==> config.mk <==
export PLATFORM = asap7
export DESIGN_NAME = nos_dac_serializer_mc_flat
export DESIGN_NICKNAME = d
export VERILOG_FILES = /design/src/rtl/nos_dac_serializer_mc_if.sv /design/src/rtl/nos_dac_serializer_mc.sv /design/src/flat_wrapper.sv
export SDC_FILE = /design/constraint.sdc
export NUM_CORES = 1
export LEC_CHECK = 0
export BUFFER_PORTS_ARGS = -buffer_cell BUFx2_ASAP7_75t_R
export CORE_MARGIN = 1
export CORE_UTILIZATION = 62
export CORNER = TC
export CTS_CLUSTER_DIAMETER = 10
export DETAILED_ROUTE_END_ITERATION = 16
export PLACE_DENSITY = 0.88
export SLEW_MARGIN = 20
export SYNTH_ARGS = -nofsm -noshare
export SYNTH_HDL_FRONTEND = slang
export SYNTH_SLANG_ARGS = --single-unit
==> constraint.sdc <==
# times in ps, capacitances in fF
create_clock -name clk -period 420 [get_ports clk]
set_input_delay 84 -clock clk [delete_from_list [all_inputs] [get_ports clk]]
set_output_delay 84 -clock clk [all_outputs]
set_load 1 [all_outputs]
==> src/rtl/nos_dac_serializer_mc_if.sv <==
// Sample/serial bus between the sample path and the NOS DAC serializer.
interface nos_dac_serializer_mc_if #(
  parameter int CHANNELS = 2,
  parameter int MAX_BITS = 24,
  parameter int BITNUM_W = 5
);
  logic [CHANNELS*MAX_BITS-1:0] data;
  logic                         valid;
  logic                         ready;
  logic [BITNUM_W-1:0]          data_bits;
  logic                         bck_cont;
  logic                         bck;
  logic [CHANNELS-1:0]          sdata;
  logic                         le;
  logic                         busy;
  logic                         underrun;

  modport master (
    output data, valid, data_bits, bck_cont,
    input  ready, bck, sdata, le, busy, underrun
  );

  modport slave (
    input  data, valid, data_bits, bck_cont,
    output ready, bck, sdata, le, busy, underrun
  );
endinterface

==> src/rtl/nos_dac_serializer_mc.sv <==
// Multi-channel NOS DAC serializer: one-deep hold register feeding per-channel
// MSB-first shifters with a shared bit clock and a per-frame latch enable.
module nos_dac_lane #(
  parameter int MAX_BITS = 24,
  parameter int BITNUM_W = 5
) (
  input  logic                clk,
  input  logic                resetn,
  input  logic                load,
  input  logic                shift,
  input  logic [MAX_BITS-1:0] word,
  input  logic [BITNUM_W-1:0] sh_amt,
  output logic                msb
);
  logic [MAX_BITS-1:0] sh;

  // Left-align the n-bit word so its bit n-1 sits at the MSB.
  always_ff @(posedge clk or negedge resetn) begin
    if (!resetn)    sh <= '0;
    else if (load)  sh <= word << sh_amt;
    else if (shift) sh <= sh << 1;
  end

  assign msb = sh[MAX_BITS-1];
endmodule

module nos_dac_serializer_mc #(
  parameter int CHANNELS = 2,
  parameter int MAX_BITS = 24,
  parameter int BITNUM_W = 5
) (
  input logic                    clk,
  input logic                    resetn,
  nos_dac_serializer_mc_if.slave bus
);
  localparam logic [BITNUM_W-1:0] MAXB = BITNUM_W'(MAX_BITS);

  typedef enum logic [1:0] {IDLE, SHIFT, LATCH} state_t;

  state_t                       state, state_nxt;
  logic [CHANNELS*MAX_BITS-1:0] hold_q;
  logic                         hold_full;
  logic                         phase;
  logic [BITNUM_W-1:0]          bcnt;
  logic                         cont_q;
  logic                         bck_prev;
  logic [BITNUM_W-1:0]          n_sel, sh_amt;
  logic                         load, accept, shift_en, latch_end;
  logic                         bck_c, le_c, ur_c, sd_en;
  logic [CHANNELS-1:0]          msb;

  always_comb begin
    n_sel = bus.data_bits;
    if (bus.data_bits == '0 || bus.data_bits > MAXB) n_sel = MAXB;
  end
  assign sh_amt = MAXB - n_sel;

  assign latch_end = (state == LATCH) && phase;
  assign load      = hold_full && ((state == IDLE) || latch_end);
  assign bus.ready = !hold_full || load;
  assign accept    = bus.valid && bus.ready;
  assign shift_en  = (state == SHIFT) && phase;

  always_ff @(posedge clk or negedge resetn) begin
    if (!resetn) state <= IDLE;
    else         state <= state_nxt;
  end

  always_comb begin
    state_nxt = state;
    case (state)
      IDLE:    if (load) state_nxt = SHIFT;
      SHIFT:   if (phase && bcnt == '0) state_nxt = LATCH;
      LATCH:   if (phase) state_nxt = hold_full ? SHIFT : IDLE;
      default: state_nxt = IDLE;
    endcase
  end

  // Idle bck in continuous mode is derived from last cycle's bck so the
  // toggle never skips when leaving LATCH.
  always_comb begin
    bck_c = 1'b0;
    le_c  = 1'b0;
    ur_c  = 1'b0;
    sd_en = 1'b0;
    case (state)
      IDLE:  bck_c = bus.bck_cont && !bck_prev;
      SHIFT: begin bck_c = phase; sd_en = 1'b1; end
      LATCH: begin
        bck_c = cont_q && phase;
        le_c  = 1'b1;
        ur_c  = phase && !hold_full && cont_q;
      end
      default: ;
    endcase
  end

  always_ff @(posedge clk or negedge resetn) begin
    if (!resetn) begin
      hold_q    <= '0;
      hold_full <= 1'b0;
      phase     <= 1'b0;
      bcnt      <= '0;
      cont_q    <= 1'b0;
      bck_prev  <= 1'b0;
    end else begin
      bck_prev <= bck_c;
      if (accept) hold_q <= bus.data;
      if (accept)    hold_full <= 1'b1;
      else if (load) hold_full <= 1'b0;
      if (load) begin
        phase  <= 1'b0;
        bcnt   <= n_sel - 1'b1;
        cont_q <= bus.bck_cont;
      end else begin
        if (state != IDLE) phase <= !phase;
        if (shift_en && bcnt != '0) bcnt <= bcnt - 1'b1;
      end
    end
  end

  for (genvar k = 0; k < CHANNELS; k++) begin : g_lane
    nos_dac_lane #(.MAX_BITS(MAX_BITS), .BITNUM_W(BITNUM_W)) u_lane (
      .clk    (clk),
      .resetn (resetn),
      .load   (load),
      .shift  (shift_en),
      .word   (hold_q[k*MAX_BITS +: MAX_BITS]),
      .sh_amt (sh_amt),
      .msb    (msb[k])
    );
  end

  assign bus.bck      = bck_c;
  assign bus.le       = le_c;
  assign bus.underrun = ur_c;
  assign bus.sdata    = msb & {CHANNELS{sd_en}};
  assign bus.busy     = (state != IDLE) || hold_full;
endmodule

==> src/flat_wrapper.sv <==
// flat-port wrapper written by rule: the top's interface ports become plain ports
module nos_dac_serializer_mc_flat 
#(
  parameter int CHANNELS = 2,
  parameter int MAX_BITS = 24,
  parameter int BITNUM_W = 5
)
  (clk, resetn, bus_data, bus_valid, bus_data_bits, bus_bck_cont, bus_ready, bus_bck, bus_sdata, bus_le, bus_busy, bus_underrun);
  nos_dac_serializer_mc_if #(.CHANNELS(CHANNELS), .MAX_BITS(MAX_BITS), .BITNUM_W(BITNUM_W)) bus_i ();
  input logic clk;
  input logic resetn;
  input wire logic [$bits(bus_i.data)-1:0] bus_data;
  input wire logic [$bits(bus_i.valid)-1:0] bus_valid;
  input wire logic [$bits(bus_i.data_bits)-1:0] bus_data_bits;
  input wire logic [$bits(bus_i.bck_cont)-1:0] bus_bck_cont;
  output wire logic [$bits(bus_i.ready)-1:0] bus_ready;
  output wire logic [$bits(bus_i.bck)-1:0] bus_bck;
  output wire logic [$bits(bus_i.sdata)-1:0] bus_sdata;
  output wire logic [$bits(bus_i.le)-1:0] bus_le;
  output wire logic [$bits(bus_i.busy)-1:0] bus_busy;
  output wire logic [$bits(bus_i.underrun)-1:0] bus_underrun;
  assign bus_i.data = bus_data;
  assign bus_i.valid = bus_valid;
  assign bus_i.data_bits = bus_data_bits;
  assign bus_i.bck_cont = bus_bck_cont;
  assign bus_ready = bus_i.ready;
  assign bus_bck = bus_i.bck;
  assign bus_sdata = bus_i.sdata;
  assign bus_le = bus_i.le;
  assign bus_busy = bus_i.busy;
  assign bus_underrun = bus_i.underrun;
  nos_dac_serializer_mc #(.CHANNELS(CHANNELS), .MAX_BITS(MAX_BITS), .BITNUM_W(BITNUM_W)) u_core (.clk(clk), .resetn(resetn), .bus(bus_i));
endmodule
# Word level (Yosys, flattened, before mapping)
# Cells that the tools add are included.
# word_totals
in_bits	57
output_inout_bits	7
latchBits	0
ramBits	0
elab_cells	68
rom_bits	0
memories	0
ff_bits	107
# classes
addsub	3
mux	20
reduce_logical	27
magnitude_cmp	1
n_eq_ne	5
n_bitwise	1
mul	0
shifts	2
n_div	0
# ops
op	count
$mux W24	4
$shl A24 B5 Y24	2
$mux W5	3
$logic_and A1 B1 Y1	10
$logic_not A5 Y1	2
$reduce_bool A2 Y1	5
$sub A5 B1 Y5 const B	2
$mux W1	8
$mux W2	3
$pmux W2 S3	1
$gt A5 B5 Y1 const B	1
$reduce_bool A5 Y1	1
$sub A5 B5 Y5 const A	1
$logic_or A1 B1 Y1	4
$ne A2 B1 Y1 const B	2
$logic_not A1 Y1	3
$pmux W1 S3	1
$reduce_and A3 Y1	1
$and A2 B2 Y2	1
$eq A2 B1 Y1 const B	1
$eq A2 B2 Y1 const B	1
$logic_not A2 Y1	1
$ne A2 B2 Y1 const B	1

# Longest topological paths before layout
# Gate-level depths: netlist of run 1.
# logic_depth
word_depth	7
mapped_depth	11
ltp_nobuf	7

# Cells and area by module
# From an unflattened synthesis of run 1, not the netlist that was laid out.
# hier_totals
hier_cells	945
hier_area_um2	119.818
# by_module_without_submodules
mod	cells_per_inst	seq_area_each_um2	instances	area_each_um2
nos_dac_lane	322	9.098	2	38.637
nos_dac_serializer_mc	301	22.366	1	42.544

# Worst setup path after synthesis of run 1
# OpenSTA, ideal clock, no wires.
# synth_path
kind	input to register
startpoint	in bus_data_bits[4]
endpoint	reg u_core.g_lane[1].u_lane.sh[23]
setup_slack_ps	59.9
path_buffers	3
arrival_ps	332.0
cell_stages	10
setup_ps	28.2
required_time_ps	391.8
path_cell_list	BUFx3 -> NAND2x1 -> BUFx3 -> BUFx3 -> AND3x1 -> OR3x1 -> AO32x1 -> OR3x1 -> AND3x1 -> AOI211x1
# synth_via
elab_chain_cells	6
word_cells_on_any_way	7
classes_between	1 x add/sub; 1 x order compare; 1 x shift; 2 x mux; 2 x reduce/logical
# synth_lines
item	line_no	source
from (decl)	flat_wrapper.sv:14	input wire logic [$bits(bus_i.data_bits)-1:0] bus_data_bits;
$gt A5 B5 Y1 / $logic_not A5 Y1 (equally long branches)	nos_dac_serializer_mc.sv:54	if (bus.data_bits == '0 || bus.data_bits > MAXB) n_sel = MAXB;
$logic_or A1 B1 Y1	nos_dac_serializer_mc.sv:54	
$mux W5 *	nos_dac_serializer_mc.sv:54	
$sub A5 B5 Y5 *	nos_dac_serializer_mc.sv:56	assign sh_amt = MAXB - n_sel;
$shl A24 B5 Y24 *	nos_dac_serializer_mc.sv:20	else if (load) sh <= word << sh_amt;
$mux W24 *	nos_dac_serializer_mc.sv:20	
to (signal assigned)	nos_dac_serializer_mc.sv:20	
to (signal assigned)	nos_dac_serializer_mc.sv:21	else if (shift) sh <= sh << 1;
to (decl)	nos_dac_serializer_mc.sv:15	logic [MAX_BITS-1:0] sh;
# Every way passes the cells marked *; elsewhere a longest branch is shown, timed or not.
# A chain may end at the register's enable or synchronous reset.

# Worst setup path after layout of run 1
# layout_path
startpoint	reg u_core.phase
endpoint	out bus_ready
# layout_via
elab_chain_cells	4
# layout_lines
item	line_no	source
from (decl)	nos_dac_serializer_mc.sv:43	logic phase;
from (signal assigned)	nos_dac_serializer_mc.sv:116	if (state != IDLE) phase <= !phase;
$logic_and A1 B1 Y1	nos_dac_serializer_mc.sv:58	assign latch_end = (state == LATCH) && phase;
$logic_or A1 B1 Y1	nos_dac_serializer_mc.sv:59	assign load = hold_full && ((state == IDLE) || latch_end);
$logic_and A1 B1 Y1	nos_dac_serializer_mc.sv:59	
$logic_or A1 B1 Y1	nos_dac_serializer_mc.sv:60	assign bus.ready = !hold_full || load;
to (decl)	flat_wrapper.sv:16	output wire logic [$bits(bus_i.ready)-1:0] bus_ready;
# Every way passes these cells.

==> results of run 1 <==
worst max path at each step:
stage	from	to	slack, ps
after global placement	bus_data_bits[0]	u_core.g_lane[0].u_lane.sh[6]	21
final	u_core.phase	bus_ready	11
after floorplan	bus_data_bits[4]	u_core.g_lane[1].u_lane.sh[23]	60
after global routing	u_core.phase	bus_ready	3
after CTS	u_core.phase	bus_ready	16
after detailed placement	bus_data_bits[1]	u_core.g_lane[1].u_lane.sh[17]	16
layout by cell type (no fill, tap or decap), types with 4 or more instances in the layout:
cell type and n:
AOI22x1 7, OR2x2 15, BUFx4 9, NOR2x1 49, AND4x1 4, AO221x1 30, TIEHIx1 107, OR3x1 31
DFFASRHQNx1 107, NAND2x1 26, BUFx2 62, BUFx3 33, INVx1 36, AO32x1 16, BUFx6f 12, AOI21x1 37
OA22x2 12, AND2x2 29, OA211x2 42, AOI211x1 10, OAI21x1 21, AND3x1 55, OA21x2 58, OAI22x1 11
AO21x1 179
kinds of logic after synthesis:
logic type                share of synthesized area
buffers and inverters                        0.0695
and+or+nand+nor                               0.165
xor gates and xnor gates                    0.00413
other                                      0.000376
DFF                                           0.348
AOI/OAI and AO/OA                             0.412
worst max-delay path, delay by kind of cell (launching register included):
kind / cells / cell delay [ps]
AOI/OAI and AO/OA: 1 / 41
buffers and inverters: 3 / 92
DFF: 1 / 88
and+or+nand+nor: 1 / 29
flip-flops by register name, indices dropped and copies added, names as in the netlist:
name                     flops
u_core.g_lane.u_lane.sh     48
u_core.bck_prev              1
u_core.cont_q                1
u_core.phase                 1
u_core.bcnt                  5
u_core.state                 2
u_core.hold_full             1
u_core.hold_q               48
metal layers:
| metal | wire length [um] | share of wire | vias up | global-route usage |
|---|---|---|---|---|
| M1 | - | - | 3445 | - |
| M2 | 835 | 0.31 | 5112 | 0.314 |
| M3 | 1350 | 0.51 | 930 | 0.269 |
| M4 | 415 | 0.16 | 69 | 0.0319 |
| M5 | 62 | 0.023 | 0 | 0.0297 |
| M6 | 0 | 0 | 0 | 0 |
| M7 | 0 | 0 | - | 0 |
area by class of cell:
class,instances,area share
clock inverter,4,0.00430
sequential,107,0.315
clock buffer,12,0.0117
timing repair buffer,107,0.0711
inverter,36,0.0122
tie,107,0.0364
tap,100,0.0227
multi-input combinational,656,0.527
per-stage QoR:
stage / cells / setup WS, ps / utilization / area, um2 / hold WS (ps)
after floorplan: 990 / 59.9 / - / 121 / 55.1
after global routing: 1129 / 2.92 / 0.698 / 129 / 18.5
after CTS: 1129 / 16.5 / 0.698 / 129 / 22.1
final: 1129 / 11.0 / 0.698 / 129 / 18.3
after global placement: 1113 / 21.3 / 0.687 / 127 / 57.7
after detailed placement: 1113 / 15.5 / 0.687 / 127 / 57.0
synthesized netlist by cell type:
cell type and number:
AO21x1 179, DFFASRHQNx1 107, BUFx2 67, OA21x2 58, AND3x1 55, NOR2x1 49
OA211x2 42, AOI21x1 37, INVx1 36, OR3x1 31, AO221x1 30, AND2x2 29
NAND2x1 26, OAI21x1 21, AO32x1 16, OR2x2 15, BUFx3 14, OA22x2 12
OAI22x1 11, AOI211x1 10, AOI22x1 7, AND4x1 4, AO22x1 3, OA33x2 3
AO31x2 2, BUFx6f 2, NOR3x1 2, OA222x2 2, OR4x1 2, XOR2x2 2
AND2x4 1, AND5x1 1, AO211x2 1, AO21x2 1, AOI221x1 1, BUFx4f 1
NAND2x2 1, OA31x2 1, TIEHIx1 1, XNOR2x2 1
where the power goes:
part	total, W	switching (W)	internal [W]
clock network	0.000176	0.000104	0.0000717
logic	0.00103	0.000503	0.000525
registers	0.000673	0.000158	0.000515
==> impl_results.md, run 1 <==
* Worst hold path type: input pin to async pin
* Total power at 0.00188 W
* Unrepaired setup endpoints after global routing: false
* CP Launch Type: flop
* Power density over the cells at around 15,000 mW/mm2
* Fin crit period at 409 ps
* H-tree depth at 3
* Status: completed
* Gate Count Post-Synth at 884
* Setup TNS at 0 ps
* Slew Limit Fails at 0
* FF-to-FF setup slack at 32 ps
* CP max FO at 16
* Share of cells above drive strength 1 at 0.286
* Layout area overhead at 10.5%
* Max-Cap Viols at 0
* Reg2reg path depth at 7
* GRT overflow at 0
* Largest net degree at the start of global routing at 47
* Clock slew at reported path FFs at approximately 32 ps
* Vias per Instance at 8.46
* Netlist cell types at 40
* Antenna viol nets, final at 0
* Chip Height at 15.7 um
* Routed WL at 2660 um
* Initial DRC Count at 409
* Clk buf depth at 2
* GRT Resource Usage Total at 0.132
* CTS tree: built
* Placer Congestion at 0.607
* Die area at ~250 um2
* Sequential element share of the synthesized area at 0.348
* PortBufs at 63
* Fill cells at around 1,000
* Reg area at 40.6 um2
* Initial Utilization at 0.631
* Critical path, cell by cell: INVx1 -> OA21x2 -> OR2x2 -> BUFx3 -> BUFx2
* Clk Latency, worst-skew pair at ~70 ps
* IO Count at 64
* Largest area contributor in the netlist: DFFASRHQNx1
* Mapped cell area at 116 um2
* Final setup fails at 0
* CTS resizes at 0
* CP max stage cell: DFFASRHQNx1
* Top-area cell type share of the netlist area at 0.348
* Worst R2R Start: u_core.phase
* Inserted Diodes at 0
* Area contributors post-synth: DFFASRHQNx1 35%, AO21x1 13%, OA21x2 5.1%, OA211x2 4.2%, BUFx2 4.2%
* Leakage at 87.1 nW
* Drt drc at 0
* Core area at 184 um2
* Setup Buffers After CTS at 0
* Critical Path End Type: primary output
* HPWL after detailed placement at 1980 um
* FMAX at 2.44 GHz
* Period utilization at 0.974
* Crit-path max cell delay at 88 ps
* Via count at 9,556
* CTS Root Cell: BUFx4
* Num CTS Buffers at 9
* Clock sink count at 107
* Peak VDD IR at 3.81 mV
* First-pass GRT wire length at about 4200 um
* Final hold viol count at 0
* Yosys warns at 1
* Worst EP arrival at 325 ps
* Vias in the first global route at 8,331
* Final net count at 1,081
* Critical Path RT at 336 ps
* DRT Pass-1 Iters at 4
* Post-CTS Hold Buffers at 0
* Area of the multi-input gates at 67.8 um2
* Row count at 50
* Mean Syn Cell Area at 0.132 um2
* Worst-Margin Slew at 137 ps
* Final Skew at 5.81 ps
* FF+latch count, synth at ~110
* Routed WL per cell at 2.36 um
* R2r endpoint: u_core.g_lane[0].u_lane.sh[8]
* Die width at about 16 um
* Worst slew margin at 0.571
* Critical path class: flop to primary output
Power figures use the tool's default switching activity.
==> inputs of run 2 (changes only) <==
--- a/config.mk
+++ b/config.mk
@@ -12,6 +12,7 @@
 export CTS_CLUSTER_DIAMETER = 10
 export DETAILED_ROUTE_END_ITERATION = 16
 export PLACE_DENSITY = 0.88
+export SETUP_SLACK_MARGIN = 30.0
 export SLEW_MARGIN = 20
 export SYNTH_ARGS = -nofsm -noshare
 export SYNTH_HDL_FRONTEND = slang
==> impl_results.md, run 2 (synthesis gave the netlist of run 1 again) <==
* DRT Pass-1 Iters at 4
* Critical Path RT at 336 ps
* Worst-Margin Slew at between 100 and 150 ps
* Die area at 247 um2
* CTS resizes at 0
* Final net count at 1,087
* Final hold viol count at 0
* PortBufs at 63
* Core area at 184 um2
* FMAX at ~2.6 GHz
* Via count at 9,607
* Power density over the cells at 14,600 mW/mm2
* Vias per Instance at 8.46
* Status: completed
* Finished layout cell area at 129 um2
* Setup WS post-layout at 42.4 ps
* Worst hold path type: input pin to async pin
* Fin crit period at 378 ps
* Clock sink count at 107
* Row count at 50
* Commonest cells after routing, fill and taps aside: 179 x AO21x1, 107 x DFFASRHQNx1, 107 x TIEHIx1, 62 x BUFx2, 58 x OA21x2
* Period utilization at 0.899
* Worst slew margin at 0.576
* Clk Latency, worst-skew pair at 70 ps
* Critical Path End Type: primary output
* Peak VDD IR at 3.83 mV
* Drt drc at 0
* Clk buf depth at 2
* Inserted Diodes at 0
* Critical path class: flop to primary output
* HPWL after detailed placement at 1980 um
* Vias in the first global route at 8,338
* Routed WL per cell at 2.36 um
* CP Launch Type: flop
* Antenna viol nets, final at 0
* Initial Utilization at 0.631
* GRT overflow at 0
* Top Registers: u_core.g_lane.u_lane.sh: 48 flops, u_core.hold_q: 48 flops, u_core.bcnt: 5 flops
* Largest net degree at the start of global routing at 47
* GRT Resource Usage Total at 0.132
* Worst EP arrival at 294 ps
* Setup TNS at 0 ps
* Commonest non-fill, non-tap cell in the layout: AO21x1
* Placer Congestion at 0.607
* Final Skew at 5.98 ps
* CTS tree: built
* Dpl ws at between 15 and 20 ps
* Total power at 0.00188 W
* Fill cells at 981
* CTS Root Cell: BUFx4
* Final hold slack at about 19 ps
* Slew Limit Fails at 0
* Initial DRC Count at approximately 470
* IO Count at 64
* Reg2reg path depth at 7
* H-tree depth at 3
* Layout area overhead at 11.0%
* Num CTS Buffers at 9
* Routed WL at around 2700 um
* Share of cells above drive strength 1 at 0.290
* Placed cell area at 127 um2
* Chip Height at between 15 and 20 um
* Leakage at 88.2 nW
* First-pass GRT wire length at 4250 um
* Die width at 15.7 um
* CP max FO at 16
* Final setup fails at 0
* Clock slew at reported path FFs at about 33 ps
* Unrepaired setup endpoints after global routing: false
* Max-Cap Viols at 0
run 2: area by class of cell:
type,instances,area [um2],area share
clock inverter,4,0.554,0.00429
tap,100,2.92,0.0226
timing repair buffer,113,9.68,0.0749
multi-input combinational,656,67.8,0.524
clock buffer,12,1.50,0.0116
inverter,36,1.57,0.0122
tie,107,4.68,0.0362
sequential,107,40.6,0.314
run 2: where the power goes:
| group | internal, W | switching [W] | leakage (nW) |
|---|---|---|---|
| registers | 0.000515 | 0.000155 | 18.8 |
| clock network | 0.0000717 | 0.000105 | 2.32 |
| logic | 0.000530 | 0.000507 | 67.0 |
run 2: worst max-delay path, cell delays in order (launching register included):
cell	delay, ps
DFFASRHQNx1	68
INVx1	23
OA21x2	39
OR2x2	29
BUFx3	32
BUFx2	28
run 2: path summary, 6_finish.rpt:
kind | startpoint | slack, ps | end
worst max-delay path | u_core.phase | 42 | bus_ready
worst min-delay path | resetn | 19 | u_core.hold_q[11]
worst max register to register | u_core.state[0] | 57 | u_core.g_lane[0].u_lane.sh[17]
worst min register to register | u_core.g_lane[0].u_lane.sh[4] | 57 | u_core.g_lane[0].u_lane.sh[4]
max in group asynchronous | resetn | 278 | u_core.g_lane[0].u_lane.sh[21]
min in group clk | bus_data[7] | 28 | u_core.hold_q[7]
run 2: metal layers:
layer,routed length (um),global-route usage
M4,411,0.0319
M3,1360,0.269
M6,0,0
M5,65,0.0297
M7,1,0
M2,838,0.315
run 2: what timing repair did:
action,CTS,global route
setup buffers,1,5
endpoints found under the setup margin,1,1
hold buffers,0,0
run 2: per-stage QoR:
stage | instances | utilization
5_1_grt | 1135 | 0.701
4_1_cts | 1130 | 0.698
3_5_place_dp | 1113 | 0.687
6_report | 1135 | 0.701
2_1_floorplan | 990 | -
3_3_place_gp | 1113 | 0.687
==> inputs of run 3 (changes only) <==
--- a/config.mk
+++ b/config.mk
@@ -7,13 +7,14 @@
 export LEC_CHECK = 0
 export BUFFER_PORTS_ARGS = -buffer_cell BUFx2_ASAP7_75t_R
 export CORE_MARGIN = 1
-export CORE_UTILIZATION = 62
+export CORE_UTILIZATION = 65
 export CORNER = TC
 export CTS_CLUSTER_DIAMETER = 10
 export DETAILED_ROUTE_END_ITERATION = 16
-export PLACE_DENSITY = 0.88
+export PLACE_DENSITY = 0.92
 export SETUP_SLACK_MARGIN = 30.0
 export SLEW_MARGIN = 20
 export SYNTH_ARGS = -nofsm -noshare
 export SYNTH_HDL_FRONTEND = slang
 export SYNTH_SLANG_ARGS = --single-unit
+export TNS_END_PERCENT = 20
==> constraint.sdc (replaced) <==
# times in ps, capacitances in fF
create_clock -name clk -period 460 [get_ports clk]
set_input_delay 92 -clock clk [delete_from_list [all_inputs] [get_ports clk]]
set_output_delay 92 -clock clk [all_outputs]
set_load 1 [all_outputs]
==> impl_results.md, run 3 (synthesis gave the netlist of run 1 again) <==
* Routed WL per cell at roughly 2.4 um
* Final setup fails at 0
* Top Registers: u_core.g_lane.u_lane.sh: 48 flops, u_core.hold_q: 48 flops, u_core.bcnt: 5 flops
* Worst-Margin Slew at around 170 ps
* Die width at between 15 and 20 um
* CP max FO at 16
* CTS Root Cell: BUFx4
* Num CTS Buffers at 9
* FMAX at approximately 2.5 GHz
* Commonest non-fill, non-tap cell in the layout: AO21x1
* Peak VDD IR at 3.95 mV
* CP Launch Type: flop
* GRT overflow at 0
* Antenna viol nets, final at 0
* Fill cells at 920
* Leakage at about 86 nW
* Fin crit period at approximately 410 ps
* Inserted Diodes at 0
* Critical Path RT at 368 ps
* Critical Path End Type: primary output
* DRT Pass-1 Iters at 4
* First-pass GRT wire length at between 4000 and 5000 um
* Clock slew at reported path FFs at 36 ps
* Wl on M2 at around 840 um
* Core area at 176 um2
* Via count at 9,614
* Final hold viol count at 0
* H-tree depth at 3
* M4 routed WL at 447 um
* Vias per Instance at 8.60
* Reg2reg path depth at 7
* Layout area overhead at 9.98%
* Row count at 49
* Placer Congestion at approximately 0.60
* Routed WL at 2680 um
* Setup TNS at 0 ps
* Vias in the first global route at 8,204
* CTS tree: built
* Reg area at 40.6 um2
* Clk buf depth at 2
* FF-to-FF setup slack at 71 ps
* Clk Latency, worst-skew pair at 72 ps
* Clock sink count at around 110
* IO Count at 64
* Drt drc at 0
* Period utilization at 0.883
* Max-Cap Viols at 0
* Area of the multi-input gates at 67.8 um2
* Chip Height at 15.4 um
* PortBufs at 63
* Final Skew at just over 7 ps
* Power density over the cells at 13,300 mW/mm2
* Final net count at 1,072
* Worst EP arrival at approximately 310 ps
* Final Util at 0.726
* Initial DRC Count at 418
* CTS resizes at 0
* Share of cells above drive strength 1 at 0.279
* GRT Resource Usage Total at 0.140
* Initial Utilization at 0.660
* Largest net degree at the start of global routing at 47
* Worst hold path type: input pin to async pin
* HPWL after detailed placement at 1970 um
* Slew Limit Fails at 0
* Unrepaired setup endpoints after global routing: false
* Status: completed
* Critical path class: flop to primary output
* Commonest cells after routing, fill and taps aside: 179 x AO21x1, 107 x DFFASRHQNx1, 107 x TIEHIx1, 62 x BUFx2, 58 x OA21x2
* WL M3 at 1310 um
* Die area at 237 um2
* Worst slew margin at 0.466
## run 3: cell count changes in the layout (fill, tap and decap cells not counted), sizes merged
cell,before,now
BUF,125,107
CKINVDC,1,3
INV,39,40
## run 3: final timing paths
path / from / end
min: resetn / u_core.hold_q[11]
max in group asynchronous: resetn / u_core.g_lane[1].u_lane.sh[16]
max reg2reg: u_core.phase / u_core.g_lane[0].u_lane.sh[11]
max: u_core.phase / bus_ready
min in group clk: bus_data[36] / u_core.hold_q[36]
min reg2reg: u_core.g_lane[1].u_lane.sh[3] / u_core.g_lane[1].u_lane.sh[3]
## run 3: area by class of cell
class / count / area share
flip-flops and latches: 107 / 0.317
tie cells: 107 / 0.0365
well taps: 98 / 0.0223
multi-input cells: 656 / 0.529
repair buffers: 98 / 0.0649
clock buffers: 9 / 0.00717
inverters: 36 / 0.0123
clock inverters: 7 / 0.0110
## run 3: what timing repair did
action | in CTS | in global routing
endpoints found under the hold margin | 0 | 0
hold buffers | 0 | 0
endpoints found under the setup margin | 0 | 1
setup buffers | 0 | 1
## run 3: worst max-delay path: stages (launching register included)
cell and delay [ps]:
DFFASRHQNx1 81, INVx1 31, OA21x2 38, OR2x2 29, BUFx3 33, BUFx2 28
## run 3: report_power, final
group | internal, W | switching, W
sequential | 0.000470 | 0.000141
clock | 0.0000473 | 0.000107
combinational | 0.000479 | 0.000462
total | 0.000997 | 0.000710
## run 3: layer usage
layer,track usage,part of all wire
M2,0.339,0.32
M3,0.279,0.49
M4,0.0351,0.17
M5,0.0303,0.026
M6,0,0
M7,0,0
## run 3: metrics by stage
step | worst slack, ps | instances | total power [W] | cell area (um2) | hold slack, ps
final | 54.0 | 1118 | 0.00171 | 128 | 27.7
after floorplan | 91.9 | 990 | 0.00142 | 121 | 55.1
after global routing | 41.9 | 1118 | 0.00176 | 128 | 25.7
after global placement | 47.6 | 1101 | 0.00153 | 126 | 57.5
after detailed placement | 43.4 | 1101 | 0.00154 | 126 | 57.6
after CTS | 45.5 | 1117 | 0.00169 | 128 | 32.2
